===== config.mk =====
export PLATFORM = ihp-sg13g2
export DESIGN_NAME = cpu_din_sched
export DESIGN_NICKNAME = d
export VERILOG_FILES = /design/src/rtl/cpu_din_sched.sv
export SDC_FILE = /design/constraint.sdc
export NUM_CORES = 1
export LEC_CHECK = 0
export ABC_AREA = 1
export BUFFER_PORTS_ARGS = -buffer_cell sg13g2_buf_2
export CAP_MARGIN = 40
export CORE_MARGIN = 20
export CORE_UTILIZATION = 55
export DETAILED_ROUTE_END_ITERATION = 12
export PLACE_DENSITY = 0.89
export SLEW_MARGIN = 10
export SYNTH_ARGS = -nofsm -noshare
export SYNTH_HDL_FRONTEND = slang
export SYNTH_SLANG_ARGS = --single-unit
export TNS_END_PERCENT = 100

===== constraint.sdc =====
create_clock -name pll0_100MHz -period 1.7 [get_ports pll0_100MHz]
set_input_delay 0.085 -clock pll0_100MHz [delete_from_list [all_inputs] [get_ports pll0_100MHz]]
set_output_delay 0.085 -clock pll0_100MHz [all_outputs]
set_load 0.005 [all_outputs]

===== src/rtl/cpu_din_sched.sv =====
// Z80 data-in scheduler: picks ROM, RAM, input port or interrupt vector, stretches the cycle
// with WAIT and holds the byte until the read ends. Define INTACK_VEC_EN for the int_vec port.
module cpu_din_sched #(
  parameter logic [15:0] ROM_TOP   = 16'h0FFF,
  parameter logic [7:0]  PORT_ADDR = 8'h00,
  parameter int          ROM_WAIT  = 2,
  parameter int          RAM_WAIT  = 0,
  parameter int          PORT_WAIT = 1
) (
  input  logic        pll0_100MHz,
  input  logic        n_reset,
  input  logic [15:0] cpu_addr,
  input  logic        cpu_mreq_n,
  input  logic        cpu_iorq_n,
  input  logic        cpu_rd_n,
  input  logic        cpu_m1_n,
  input  logic [7:0]  rom_data,
  input  logic [7:0]  ram_data,
  input  logic [7:0]  port_data,
`ifdef INTACK_VEC_EN
  input  logic [7:0]  int_vec,
`endif
  output logic        rom_sel,
  output logic        ram_sel,
  output logic        port_sel,
  output logic        cpu_wait_n,
  output logic [7:0]  cpu_din
);

  typedef enum logic [2:0] {ST_IDLE, ST_DECODE, ST_WAIT, ST_DRIVE, ST_HOLD} state_t;
  typedef enum logic [1:0] {REQ_MEM, REQ_IO, REQ_INTACK} req_t;
  typedef enum logic [2:0] {SRC_ROM, SRC_RAM, SRC_PORT, SRC_FF, SRC_VEC} src_t;

  localparam logic [3:0] ROM_W  = 4'(ROM_WAIT);
  localparam logic [3:0] RAM_W  = 4'(RAM_WAIT);
  localparam logic [3:0] PORT_W = 4'(PORT_WAIT);

  // Strobe order in the synchronizer vectors: {mreq_n, iorq_n, rd_n, m1_n}; reset to inactive.
  logic [3:0] sync1_q, sync2_q;

  always_ff @(posedge pll0_100MHz or negedge n_reset) begin
    if (!n_reset) begin
      sync1_q <= 4'hF;
      sync2_q <= 4'hF;
    end else begin
      sync1_q <= {cpu_mreq_n, cpu_iorq_n, cpu_rd_n, cpu_m1_n};
      sync2_q <= sync1_q;
    end
  end

  logic mreq_n_s, iorq_n_s, rd_n_s, m1_n_s;
  assign {mreq_n_s, iorq_n_s, rd_n_s, m1_n_s} = sync2_q;

  logic mem_rd, io_rd, intack;
  assign mem_rd = !mreq_n_s && !rd_n_s;
  assign io_rd  = !iorq_n_s && !rd_n_s && m1_n_s;
  assign intack = !iorq_n_s && !m1_n_s;

  state_t      state_q, state_d;
  req_t        req_q, req_d;
  logic [15:0] addr_q, addr_d;
  logic [3:0]  cnt_q, cnt_d;
  logic [7:0]  din_q, din_d;

  always_ff @(posedge pll0_100MHz or negedge n_reset) begin
    if (!n_reset) begin
      state_q <= ST_IDLE;
      req_q   <= REQ_MEM;
      addr_q  <= 16'h0000;
      cnt_q   <= 4'd0;
      din_q   <= 8'h00;
    end else begin
      state_q <= state_d;
      req_q   <= req_d;
      addr_q  <= addr_d;
      cnt_q   <= cnt_d;
      din_q   <= din_d;
    end
  end

  // Source is decoded only from the latched address, so later bus changes cannot move it.
  src_t src;
  always_comb begin
    src = SRC_FF;
    case (req_q)
      REQ_MEM: src = (addr_q <= ROM_TOP) ? SRC_ROM : SRC_RAM;
      REQ_IO:  src = (addr_q[7:0] == PORT_ADDR) ? SRC_PORT : SRC_FF;
`ifdef INTACK_VEC_EN
      REQ_INTACK: src = SRC_VEC;
`endif
      default: src = SRC_FF;
    endcase
  end

  logic [3:0] src_wait;
  logic [7:0] src_data;
  always_comb begin
    src_wait = 4'd0;
    src_data = 8'hFF;
    case (src)
      SRC_ROM: begin
        src_wait = ROM_W;
        src_data = rom_data;
      end
      SRC_RAM: begin
        src_wait = RAM_W;
        src_data = ram_data;
      end
      SRC_PORT: begin
        src_wait = PORT_W;
        src_data = port_data;
      end
`ifdef INTACK_VEC_EN
      SRC_VEC: src_data = int_vec;
`endif
      default: begin
        src_wait = 4'd0;
        src_data = 8'hFF;
      end
    endcase
  end

  logic req_live, bus_released;
  always_comb begin
    req_live = 1'b0;
    case (req_q)
      REQ_MEM:    req_live = mem_rd;
      REQ_IO:     req_live = io_rd;
      REQ_INTACK: req_live = intack;
      default:    req_live = 1'b0;
    endcase
  end

  assign bus_released = rd_n_s && ((req_q == REQ_MEM) ? mreq_n_s : iorq_n_s);

  // Any strobe loss before HOLD aborts straight back to IDLE with the bus cleared.
  always_comb begin
    state_d = state_q;
    req_d   = req_q;
    addr_d  = addr_q;
    cnt_d   = cnt_q;
    din_d   = din_q;
    case (state_q)
      ST_IDLE: begin
        din_d = 8'h00;
        cnt_d = 4'd0;
        if (mem_rd || io_rd || intack) begin
          addr_d  = cpu_addr;
          req_d   = mem_rd ? REQ_MEM : (io_rd ? REQ_IO : REQ_INTACK);
          state_d = ST_DECODE;
        end
      end
      ST_DECODE: begin
        if (!req_live) begin
          state_d = ST_IDLE;
          din_d   = 8'h00;
          cnt_d   = 4'd0;
        end else begin
          cnt_d   = src_wait;
          state_d = (src_wait != 4'd0) ? ST_WAIT : ST_DRIVE;
        end
      end
      ST_WAIT: begin
        if (!req_live) begin
          state_d = ST_IDLE;
          din_d   = 8'h00;
          cnt_d   = 4'd0;
        end else begin
          cnt_d = cnt_q - 4'd1;
          if (cnt_q == 4'd1) begin
            state_d = ST_DRIVE;
          end
        end
      end
      ST_DRIVE: begin
        if (!req_live) begin
          state_d = ST_IDLE;
          din_d   = 8'h00;
        end else begin
          din_d   = src_data;
          state_d = ST_HOLD;
        end
        cnt_d = 4'd0;
      end
      ST_HOLD: begin
        if (bus_released) begin
          state_d = ST_IDLE;
          din_d   = 8'h00;
        end
      end
      default: begin
        state_d = ST_IDLE;
        din_d   = 8'h00;
        cnt_d   = 4'd0;
      end
    endcase
  end

  // Outputs decode from registered state only, so reset clears WAIT and selects at once.
  logic busy, stretching;
  assign busy       = (state_q != ST_IDLE);
  assign stretching = (state_q == ST_DECODE) || (state_q == ST_WAIT) || (state_q == ST_DRIVE);

  assign rom_sel    = busy && (src == SRC_ROM);
  assign ram_sel    = busy && (src == SRC_RAM);
  assign port_sel   = busy && (src == SRC_PORT);
  assign cpu_wait_n = !(stretching && (src_wait != 4'd0));
  assign cpu_din    = din_q;

endmodule

==> results of run 1 <==
[stage by stage]
stage               std cells  hold slack (ps)  utilization [%]
finish                    294             55.7             70.1
global route              294             32.4             70.1
global placement          278              184             66.5
floorplan                 216              136                -
detailed placement        278              184             66.5
CTS                       294             44.9             70.1
[repair_timing]
item | CTS | global route
hold buffers | 4 | 0
hold endpoints to repair | 4 | 0
resized for setup | 0 | 0
[Yosys cell counts]
library cell  instances  area share (%)
nand2_1              52              11
dfrbpq_1             37              53
nor2_1               28             6.0
nand3_1              21             5.6
nor2b_1              17             4.5
inv_1                15             2.4
mux2_1               12             6.4
nand2_2               7             2.2
nor3_1                5             1.3
a21oi_1               3            0.80
o21ai_1               3            0.80
inv_2                 2            0.43
nand2b_1              2            0.53
nand3b_1              2            0.75
nor2_2                2            0.64
xnor2_1               2            0.85
a22oi_1               1            0.32
buf_2                 1            0.27
buf_4                 1            0.43
inv_4                 1            0.32
nor2b_2               1            0.37
nor3_2                1            0.48
[area by class of cell]
cell class | instances | area share (%)
inverters | 18 | 2.58
flip-flops and latches | 37 | 43.7
clock inverters | 3 | 0.394
clock buffers | 9 | 3.15
multi-input cells | 159 | 35.0
repair buffers | 68 | 15.1
[logic make-up after synthesis]
family                    Yosys count  share of synthesized area (%)
muxes                              12                           6.41
xor gates and xnor gates            2                          0.855
and+or+nand+nor                   138                           33.6
DFF                                37                           53.4
AOI/OAI and AO/OA                   7                           1.92
buffers and inverters              20                           3.85
[per-layer routing]
layer / wire, um / vias to the layer above / track usage (%)
Metal5: 0 / - / 0
Metal4: 119 / 0 / 0
Metal3: 2250 / 16 / 8.67
Metal2: 3780 / 610 / 18.6
Metal1: - / 871 / -
[critical path, delay by kind of cell (launching register included)]
family,cells,cell delay [ps]
AND/OR/NAND/NOR,4,560
flip-flops,1,220
buffers and inverters,1,80
[state kept, by name, indices dropped and copies added, names as in the netlist]
| register | cells |
|---|---|
| addr_q | 12 |
| cpu_din | 8 |
| sync2_q | 4 |
| state_q | 3 |
| sync1_q | 4 |
| cnt_q | 4 |
| req_q | 2 |
[report_power, final]
group,total [W],internal [W],switching (W)
Clock,0.000395,0.000199,0.000196
Combinational,0.000612,0.000287,0.000325
Sequential,0.00153,0.00145,0.0000840
Total,0.00254,0.00193,0.000606
[worst paths after layout]
path | end | start | depth (start not counted) | slack (ps)
min in group asynchronous | cpu_din[5]$_DFFE_PN0P_ | n_reset | 1 | 80
hold reg to reg | sync2_q[0]$_DFF_PN1_ | sync1_q[0]$_DFF_PN1_ | 0 | 180
setup reg to reg | cpu_din[6]$_DFFE_PN0P_ | req_q[1]$_DFFE_PN0P_ | 8 | 540
max in group asynchronous | addr_q[3]$_DFFE_PN0P_ | n_reset | 3 | 1100
setup / recovery | cpu_wait_n | req_q[1]$_DFFE_PN0P_ | 5 | 520
hold / removal | addr_q[5]$_DFFE_PN0P_ | cpu_addr[5] | 2 | 60
==> impl_metrics.env, run 1 <==
export IMPL_finalSetupTns_ps=0
export IMPL_syn2layout_area_growth_pct=22.1
export IMPL_finalHoldViolCount=0
export IMPL_critPathLaunchType="flip-flop"
export IMPL_finalCritPeriodShare_pct=69.2
export IMPL_worstPathCellList="nor2_1 > nand3_1 > nand2_1 > nand2_1 > buf_2"
export IMPL_cts_sinks=37
export IMPL_postSynthNetCount=262
export IMPL_fin_area_um2=4150
export IMPL_cpMostUsedCell="nand2_1"
export IMPL_status="complete, no violations"
export IMPL_setup_ws_ps=523
export IMPL_fin_total_pwr_w=0.00254
export IMPL_antenna_found_initial=0
export IMPL_period_minus_slack_ps=1180
export IMPL_cp_max_fo=5
export IMPL_core_area_um2=5910
export IMPL_nets=339
export IMPL_grt_pass1_wl_um=9870
export IMPL_seqCellArea_um2=1810
export IMPL_numCtsBuffers=9
export IMPL_place_area_um2=3940
export IMPL_routabilityCongestion=0.496
export IMPL_ant_nets=0
export IMPL_diodes=0
export IMPL_hold_path_class="input port to flip-flop"
export IMPL_slew_headroom_pct=87.9
export IMPL_drtIter0Drc=69
export IMPL_ys_seq_area_share_pct=53.4
export IMPL_maxCapViolations=0
export IMPL_worst_path_max_delay_cell="nand3_1"
export IMPL_p_leak_nw=133
export IMPL_syn_avg_cell_area_um2=15.7
export IMPL_drv_fanout=0
export IMPL_portBuffers=53
export IMPL_vias=1497
export IMPL_drc=0
export IMPL_cts_setup_buffers=0
export IMPL_cts_tree="built"
export IMPL_crit_arrival_ps=1090
export IMPL_hpwl_um=4950
export IMPL_grt_max_degree=9
export IMPL_multi_input_area_um2=1450
export IMPL_clockBufferDepth=2
export IMPL_routed_wirelength_um=6150
export IMPL_detail_route_wl_per_cell_um=20.9
export IMPL_final_fill_count=292
export IMPL_cts_root_buf="buf_4"
export IMPL_layout_commonest_cell="buf_2"
export IMPL_die_area_um2=14100
export IMPL_worst_slew_pin_slew_ps=303
export IMPL_drt_vias_per_instance=5.09
export IMPL_placementRows=20
export IMPL_critPathKind="flip-flop to output pin"
export IMPL_final_setup_viol_count=0
export IMPL_synth_area_um2=3400
export IMPL_die_h_um=119
export IMPL_ys_warnings_count=1
export IMPL_maxSlewViolCount=0
export IMPL_max_freq_mhz=850
export IMPL_cts_clk_slew_worst_paths_ps=50
export IMPL_overflow=0
export IMPL_grt_usage_pct=6.47
export IMPL_p_per_area_nw_per_um2=612
export IMPL_ioPinCount=58
export IMPL_insertion_delay_ps=230
export IMPL_max_stage_delay_ps=260
export IMPL_rsz0062_at_grt="false"
export IMPL_required_ps=1620
export IMPL_ir_drop_v=0.0133
export IMPL_drive_above_1_share_pct=26.2
export IMPL_place_ws_ps=585
export IMPL_syn_inst=216
export IMPL_critPathCaptureType="output pin"
export IMPL_synth_seq_cells=37
export IMPL_start_util_pct=57.4
export IMPL_die_x_um=119
export IMPL_first_pass_iters=4
export IMPL_cts_max_level=3
export IMPL_grt_pass1_vias=1550
export IMPL_layout_common_cells="buf_2 (54), nand2_1 (52), dfrbpq_1 (37), nor2_1 (28), nand3_1 (21)"
export IMPL_finClkSkew_ps=11.4
export IMPL_synth_cell_type_count=22
export IMPL_taps=0
(Power assumes the default switching activity.)
==> run 2, diff against run 1 <==
CORE_UTILIZATION = 47   (was 55)
PLACE_DENSITY = 0.81   (was 0.89)
clock period = 1.01 ns   (was 1.7 ns; I/O delays follow)
==> run 2 against run 1 <==
  * Final cell count rose by 6.8%
  * Sequential power rose by 69%
  * Register-to-register slack got worse by 520 ps
  * Non-clock buffer count rose by 20
  * Hold slack got worse by 42 ps
  * Via count rose by 13%
  * Sequential share of layout area fell by 2.7 points
  * Clock-buffer cell count did not move
  * Critical path type unchanged
  * Critical endpoint unchanged
  * Worst setup slack got worse by 510 ps
  * Power rose by 78%
  * Clock skew fell by 4.7 ps
  * Critical path depth rose by 2
==> impl_metrics.env, run 2 (synthesized netlist as in run 1, its figures left out) <==
export IMPL_status="complete, no violations"
export IMPL_max_freq_mhz=1000
export IMPL_cts_sinks=37
export IMPL_finalCritPeriodShare_pct=98.7
export IMPL_diodes=0
export IMPL_largest_reg_flops=12
export IMPL_reg2reg_to="state_q[0]$_DFFE_PN0P_"
export IMPL_p_leak_nw=170
export IMPL_routabilityCongestion=0.492
export IMPL_placementRows=21
export IMPL_hpwl_um=5190
export IMPL_ant_nets=0
export IMPL_endpoint="cpu_wait_n"
export IMPL_hold_path_class="input port to flip-flop"
export IMPL_critPathLaunchType="flip-flop"
export IMPL_power_frac_clock_pct=14.5
export IMPL_critPathKind="flip-flop to output pin"
export IMPL_finalHoldViolCount=0
export IMPL_final_setup_viol_count=0
export IMPL_clockBufferDepth=2
export IMPL_antenna_found_initial=0
export IMPL_portBuffers=53
export IMPL_p_comb_share_pct=28.0
export IMPL_taps=0
export IMPL_swShare_pct=24.5
export IMPL_ioPinCount=58
export IMPL_timing_rr_start="req_q[0]$_DFFE_PN0P_"
export IMPL_final_fill_count=345
export IMPL_die_x_um=125
export IMPL_r2r_cells=10
export IMPL_drc=0
export IMPL_maxSlewViolCount=0
export IMPL_period_minus_slack_ps=997
export IMPL_finalSetupTns_ps=0
export IMPL_multi_input_area_um2=1520
export IMPL_core_area_um2=6710
export IMPL_rsz0062_at_grt="true"
export IMPL_cts_root_buf="buf_4"
export IMPL_drv_fanout=0
export IMPL_layout_common_cells="buf_2 (65), nand2_1 (44), dfrbpq_1 (34), nor2_1 (23), nand3_1 (21)"
export IMPL_worst_slew_pin_slew_ps=200
export IMPL_grt_pass1_vias=1734
export IMPL_overflow=0
export IMPL_fin_total_pwr_w=0.00451
export IMPL_routed_wirelength_um=6850
export IMPL_critPathCaptureType="output pin"
export IMPL_die_area_um2=15600
export IMPL_top_register="addr_q"
export IMPL_maxCapViolations=0
export IMPL_die_h_um=125
export IMPL_detail_route_wl_per_cell_um=21.8
export IMPL_p_per_area_nw_per_um2=1020
export IMPL_vias=1695
export IMPL_grt_max_degree=9
export IMPL_p_int_w=0.00340
export IMPL_cp_max_fo=3
export IMPL_cts_max_level=3
export IMPL_post_route_util_pct=66.1
export IMPL_power_switching_w=0.00110
export IMPL_grt_pass1_wl_um=10300
export IMPL_ir_drop_v=0.0118
export IMPL_first_pass_iters=4
export IMPL_syn2layout_area_growth_pct=30.6
export IMPL_drive_above_1_share_pct=35.0
export IMPL_start_util_pct=50.6
export IMPL_seq_power_share_pct=57.5
export IMPL_cts_tree="built"
export IMPL_grt_usage_pct=5.94
export IMPL_drt_vias_per_instance=5.40
export IMPL_finClkSkew_ps=6.71
export IMPL_crit_arrival_ps=950
export IMPL_whs_ps=13.9
export IMPL_nets=359
export IMPL_drtIter0Drc=71
export IMPL_seqCellArea_um2=1820
export IMPL_cts_clk_slew_worst_paths_ps=40
export IMPL_required_ps=960
export IMPL_numCtsBuffers=9
export IMPL_layout_commonest_cell="buf_2"
export IMPL_r2r_setup_slack_ps=20
export IMPL_slew_headroom_pct=92.0
export IMPL_insertion_delay_ps=230
export IMPL_crit_path_start="req_q[0]$_DFFE_PN0P_"
-- run 2: cell type report --
cell class	instances	area share, %
Multi-Input combinational cell	159	34.2
Clock buffer	9	2.95
Sequential cell	37	41.0
Timing Repair Buffer	88	19.0
Inverter	18	2.54
Clock inverter	3	0.368
-- run 2: how the worst min path moves through the flow --
stage            startpoint                endpoint  slack (ps)  cells past startpoint
3_3_place_gp       cpu_m1_n    sync1_q[0]$_DFF_PN1_         160                      2
3_5_place_dp     cpu_mreq_n    sync1_q[3]$_DFF_PN1_         160                      2
5_1_grt        cpu_addr[14]  addr_q[14]$_DFFE_PN0P_           2                      2
2_1_floorplan      cpu_m1_n    sync1_q[0]$_DFF_PN1_         100                      1
4_1_cts        cpu_addr[14]  addr_q[14]$_DFFE_PN0P_          10                      2
6_report       cpu_addr[14]  addr_q[14]$_DFFE_PN0P_          10                      2
-- run 2: what timing repair did --
action | in CTS | in global routing
endpoints found under the hold margin | 4 | 1
setup endpoints to repair | 10 | 20
setup buffers | 4 | 7
hold buffers | 4 | 1
gates resized for setup | 4 | 23
pin swaps | 2 | 10
-- run 2: power by group through the flow --
stage	Sequential, W	Clock [W]	Combinational (W)
final	0.00259	0.000655	0.00126
after global routing	0.00263	0.000719	0.00139
after CTS	0.00258	0.000662	0.00112
after detailed placement	0.00260	0	0.00108
after global placement	0.00258	0	0.00106
after floorplan	0.00256	0	0.000749
-- run 2: metrics by stage --
step | cell area [um^2] | std cells | setup WS (ps)
final | 4430 | 314 | 13.3
after global routing | 4430 | 314 | -67.3
after CTS | 4290 | 307 | 7.46
after detailed placement | 4030 | 287 | -13.3
after global placement | 4030 | 287 | 50.0
after floorplan | 3400 | 216 | 106
-- run 2: layer usage --
layer	GRT usage (%)	up-vias	wire length (um)
Metal1	-	916	-
Metal2	16.6	731	4160
Metal3	8.23	48	2430
Metal4	0	0	265
Metal5	0	-	0
-- run 2: worst max-delay path, stage by stage, from the launching register on --
cell and delay (ps):
dfrbpq_2 210, inv_4 40, nor2_2 70, nor2b_2 130, nand2_2 90, nand2_2 60, nand2_2 40, buf_2 80
==> run 3, diff against run 2 <==
GPL_TIMING_DRIVEN = 0   (was not set)
PLACE_DENSITY = 0.86   (was 0.81)
==> run 3 against run 2 <==
  * The flow now finishes with violations (setup timing)
  * Via count up 6.5%
  * Final cell count up 3.2%
  * Flip-flop and latch count unchanged
  * Worst setup slack worse by 110 ps
  * Hold slack better by 8.0 ps
  * Non-clock buffer count up 10
  * Global-route usage up 0.78 points
  * Clock-buffer cell count unchanged
  * Critical path type is now flip-flop to flip-flop
  * Critical endpoint is now cpu_din[5]$_DFFE_PN0P_
  * Largest power group unchanged
==> impl_metrics.env, run 3 (synthesized netlist as in run 1, its figures left out) <==
export IMPL_hold_path_class="input port to flip-flop"
export IMPL_top_register="addr_q"
export IMPL_die_x_um=125
export IMPL_grt_pass1_vias=1745
export IMPL_crit_arrival_ps=1200
export IMPL_insertion_delay_ps=220
export IMPL_critPathLaunchType="flip-flop"
export IMPL_drt_vias_per_instance=5.57
export IMPL_portBuffers=53
export IMPL_critPathCaptureType="flip-flop"
export IMPL_cts_clk_slew_worst_paths_ps=40
export IMPL_start_util_pct=50.6
export IMPL_clockBufferDepth=2
export IMPL_syn2layout_area_growth_pct=36.7
export IMPL_p_per_area_nw_per_um2=1030
export IMPL_drv_fanout=0
export IMPL_cts_sinks=37
export IMPL_dr_wl_metal4_um=389
export IMPL_finalSetupTns_ps=-685
export IMPL_layout_common_cells="buf_2 (58), nand2_1 (37), dfrbpq_1 (33), buf_1 (27), nand2_2 (22)"
export IMPL_hpwl_um=5300
export IMPL_die_h_um=125
export IMPL_required_ps=1110
export IMPL_cts_tree="built"
export IMPL_routabilityCongestion=0.491
export IMPL_final_fill_count=290
export IMPL_whs_ps=21.9
export IMPL_taps=0
export IMPL_status="complete, but fails checks"
export IMPL_wl_metal2_um=4840
export IMPL_placed_cells=280
export IMPL_setup_ws_ps=-93.0
export IMPL_rsz0062_at_grt="true"
export IMPL_drc=0
export IMPL_post_route_util_pct=69.2
export IMPL_layout_commonest_cell="buf_2"
export IMPL_ir_drop_v=0.00662
export IMPL_grt_max_degree=9
export IMPL_period_minus_slack_ps=1100
export IMPL_numCtsBuffers=9
export IMPL_worst_slew_pin_slew_ps=234
export IMPL_dr_wl_metal3_um=2520
export IMPL_cts_root_buf="buf_4"
export IMPL_first_pass_iters=4
export IMPL_finalCritPeriodShare_pct=109
export IMPL_finalHoldViolCount=0
export IMPL_drive_above_1_share_pct=38.0
export IMPL_largest_reg_flops=12
export IMPL_slew_headroom_pct=90.6
export IMPL_maxCapViolations=0
export IMPL_grt_usage_pct=6.73
export IMPL_vias=1805
export IMPL_die_area_um2=15600
export IMPL_ioPinCount=58
export IMPL_diodes=0
export IMPL_max_freq_mhz=907
export IMPL_placementRows=21
export IMPL_maxSlewViolCount=0
export IMPL_grt_pass1_wl_um=11500
export IMPL_instances_no_fill=324
export IMPL_violations="setup timing"
export IMPL_ant_nets=0
export IMPL_place_ws_ps=-218
export IMPL_routed_wirelength_um=7780
export IMPL_finClkSkew_ps=8.09
export IMPL_overflow=0
export IMPL_final_setup_viol_count=11
export IMPL_critPathKind="flip-flop to flip-flop"
export IMPL_nets=369
export IMPL_antenna_found_initial=0
export IMPL_cp_max_fo=5
export IMPL_detail_route_wl_per_cell_um=24.0
export IMPL_p_leak_nw=169
export IMPL_cts_max_level=3
export IMPL_core_area_um2=6710
export IMPL_drtIter0Drc=73
-- run 3: changes by cell type in the layout (fill, tap and decap cells not counted), sizes merged --
cell	change
buf	+10
-- run 3: power breakdown --
part	switching (W)	total, W	internal (W)
sequential	0.000173	0.00261	0.00244
clock	0.000336	0.000672	0.000335
combinational	0.000741	0.00151	0.000771
total	0.00125	0.00480	0.00355
-- run 3: path summary, 6_finish.rpt --
kind / slack (ps) / end / cells after the start / startpoint
max reg2reg: -90 / cpu_din[5]$_DFFE_PN0P_ / 11 / req_q[0]$_DFFE_PN0P_
max: -90 / cpu_din[5]$_DFFE_PN0P_ / 11 / req_q[0]$_DFFE_PN0P_
min reg2reg: 190 / sync2_q[0]$_DFF_PN1_ / 0 / sync1_q[0]$_DFF_PN1_
min: 20 / addr_q[13]$_DFFE_PN0P_ / 2 / cpu_addr[13]
max in group asynchronous: 530 / addr_q[5]$_DFFE_PN0P_ / 3 / n_reset
min in group asynchronous: 170 / cnt_q[2]$_DFFE_PN0N_ / 2 / n_reset
-- run 3: critical path, cell delays in order, from the launching register on --
cell      delay [ps]
dfrbpq_2         220
inv_4             40
buf_1             70
nand2_2           40
nor2_2            40
nor2_2            60
nand2_2           80
o21ai_1           90
nand2_2          140
buf_8            110
nand2_1           30
nand2_1           50
-- run 3: per-stage QoR --
stage | instance area [um^2] | total power, W
6_report | 4640 | 0.00480
5_1_grt | 4640 | 0.00502
4_1_cts | 4450 | 0.00452
3_5_place_dp | 3960 | 0.00365
3_3_place_gp | 3880 | 0.00356
2_1_floorplan | 3400 | 0.00330
-- run 3: final cells by class --
cell class              instances  area, um^2  share of cell area, %
plain buffers                   2        32.7                  0.703
repair buffers                 96         963                   20.8
inverters                      18         112                   2.42
multi-input cells             159        1570                   33.8
flip-flops and latches         37        1820                   39.2
clock buffers                   9         131                   2.81
clock inverters                 3        16.3                  0.352
-- run 3: repair_timing --
action	4_1_cts	5_1_grt
pin swaps	9	11
hold buffers	4	1
endpoints found under the hold margin	4	1
gates resized for setup	27	32
setup buffers	25	9
gates cloned	0	0
endpoints found under the setup margin	21	29
-- run 3: metal layers --
layer	vias to the layer above	share of wire (%)	track usage (%)
Metal5	-	0.40	0
Metal4	5	5.0	0.600
Metal3	70	32	8.12
Metal2	796	62	19.8
Metal1	934	-	-
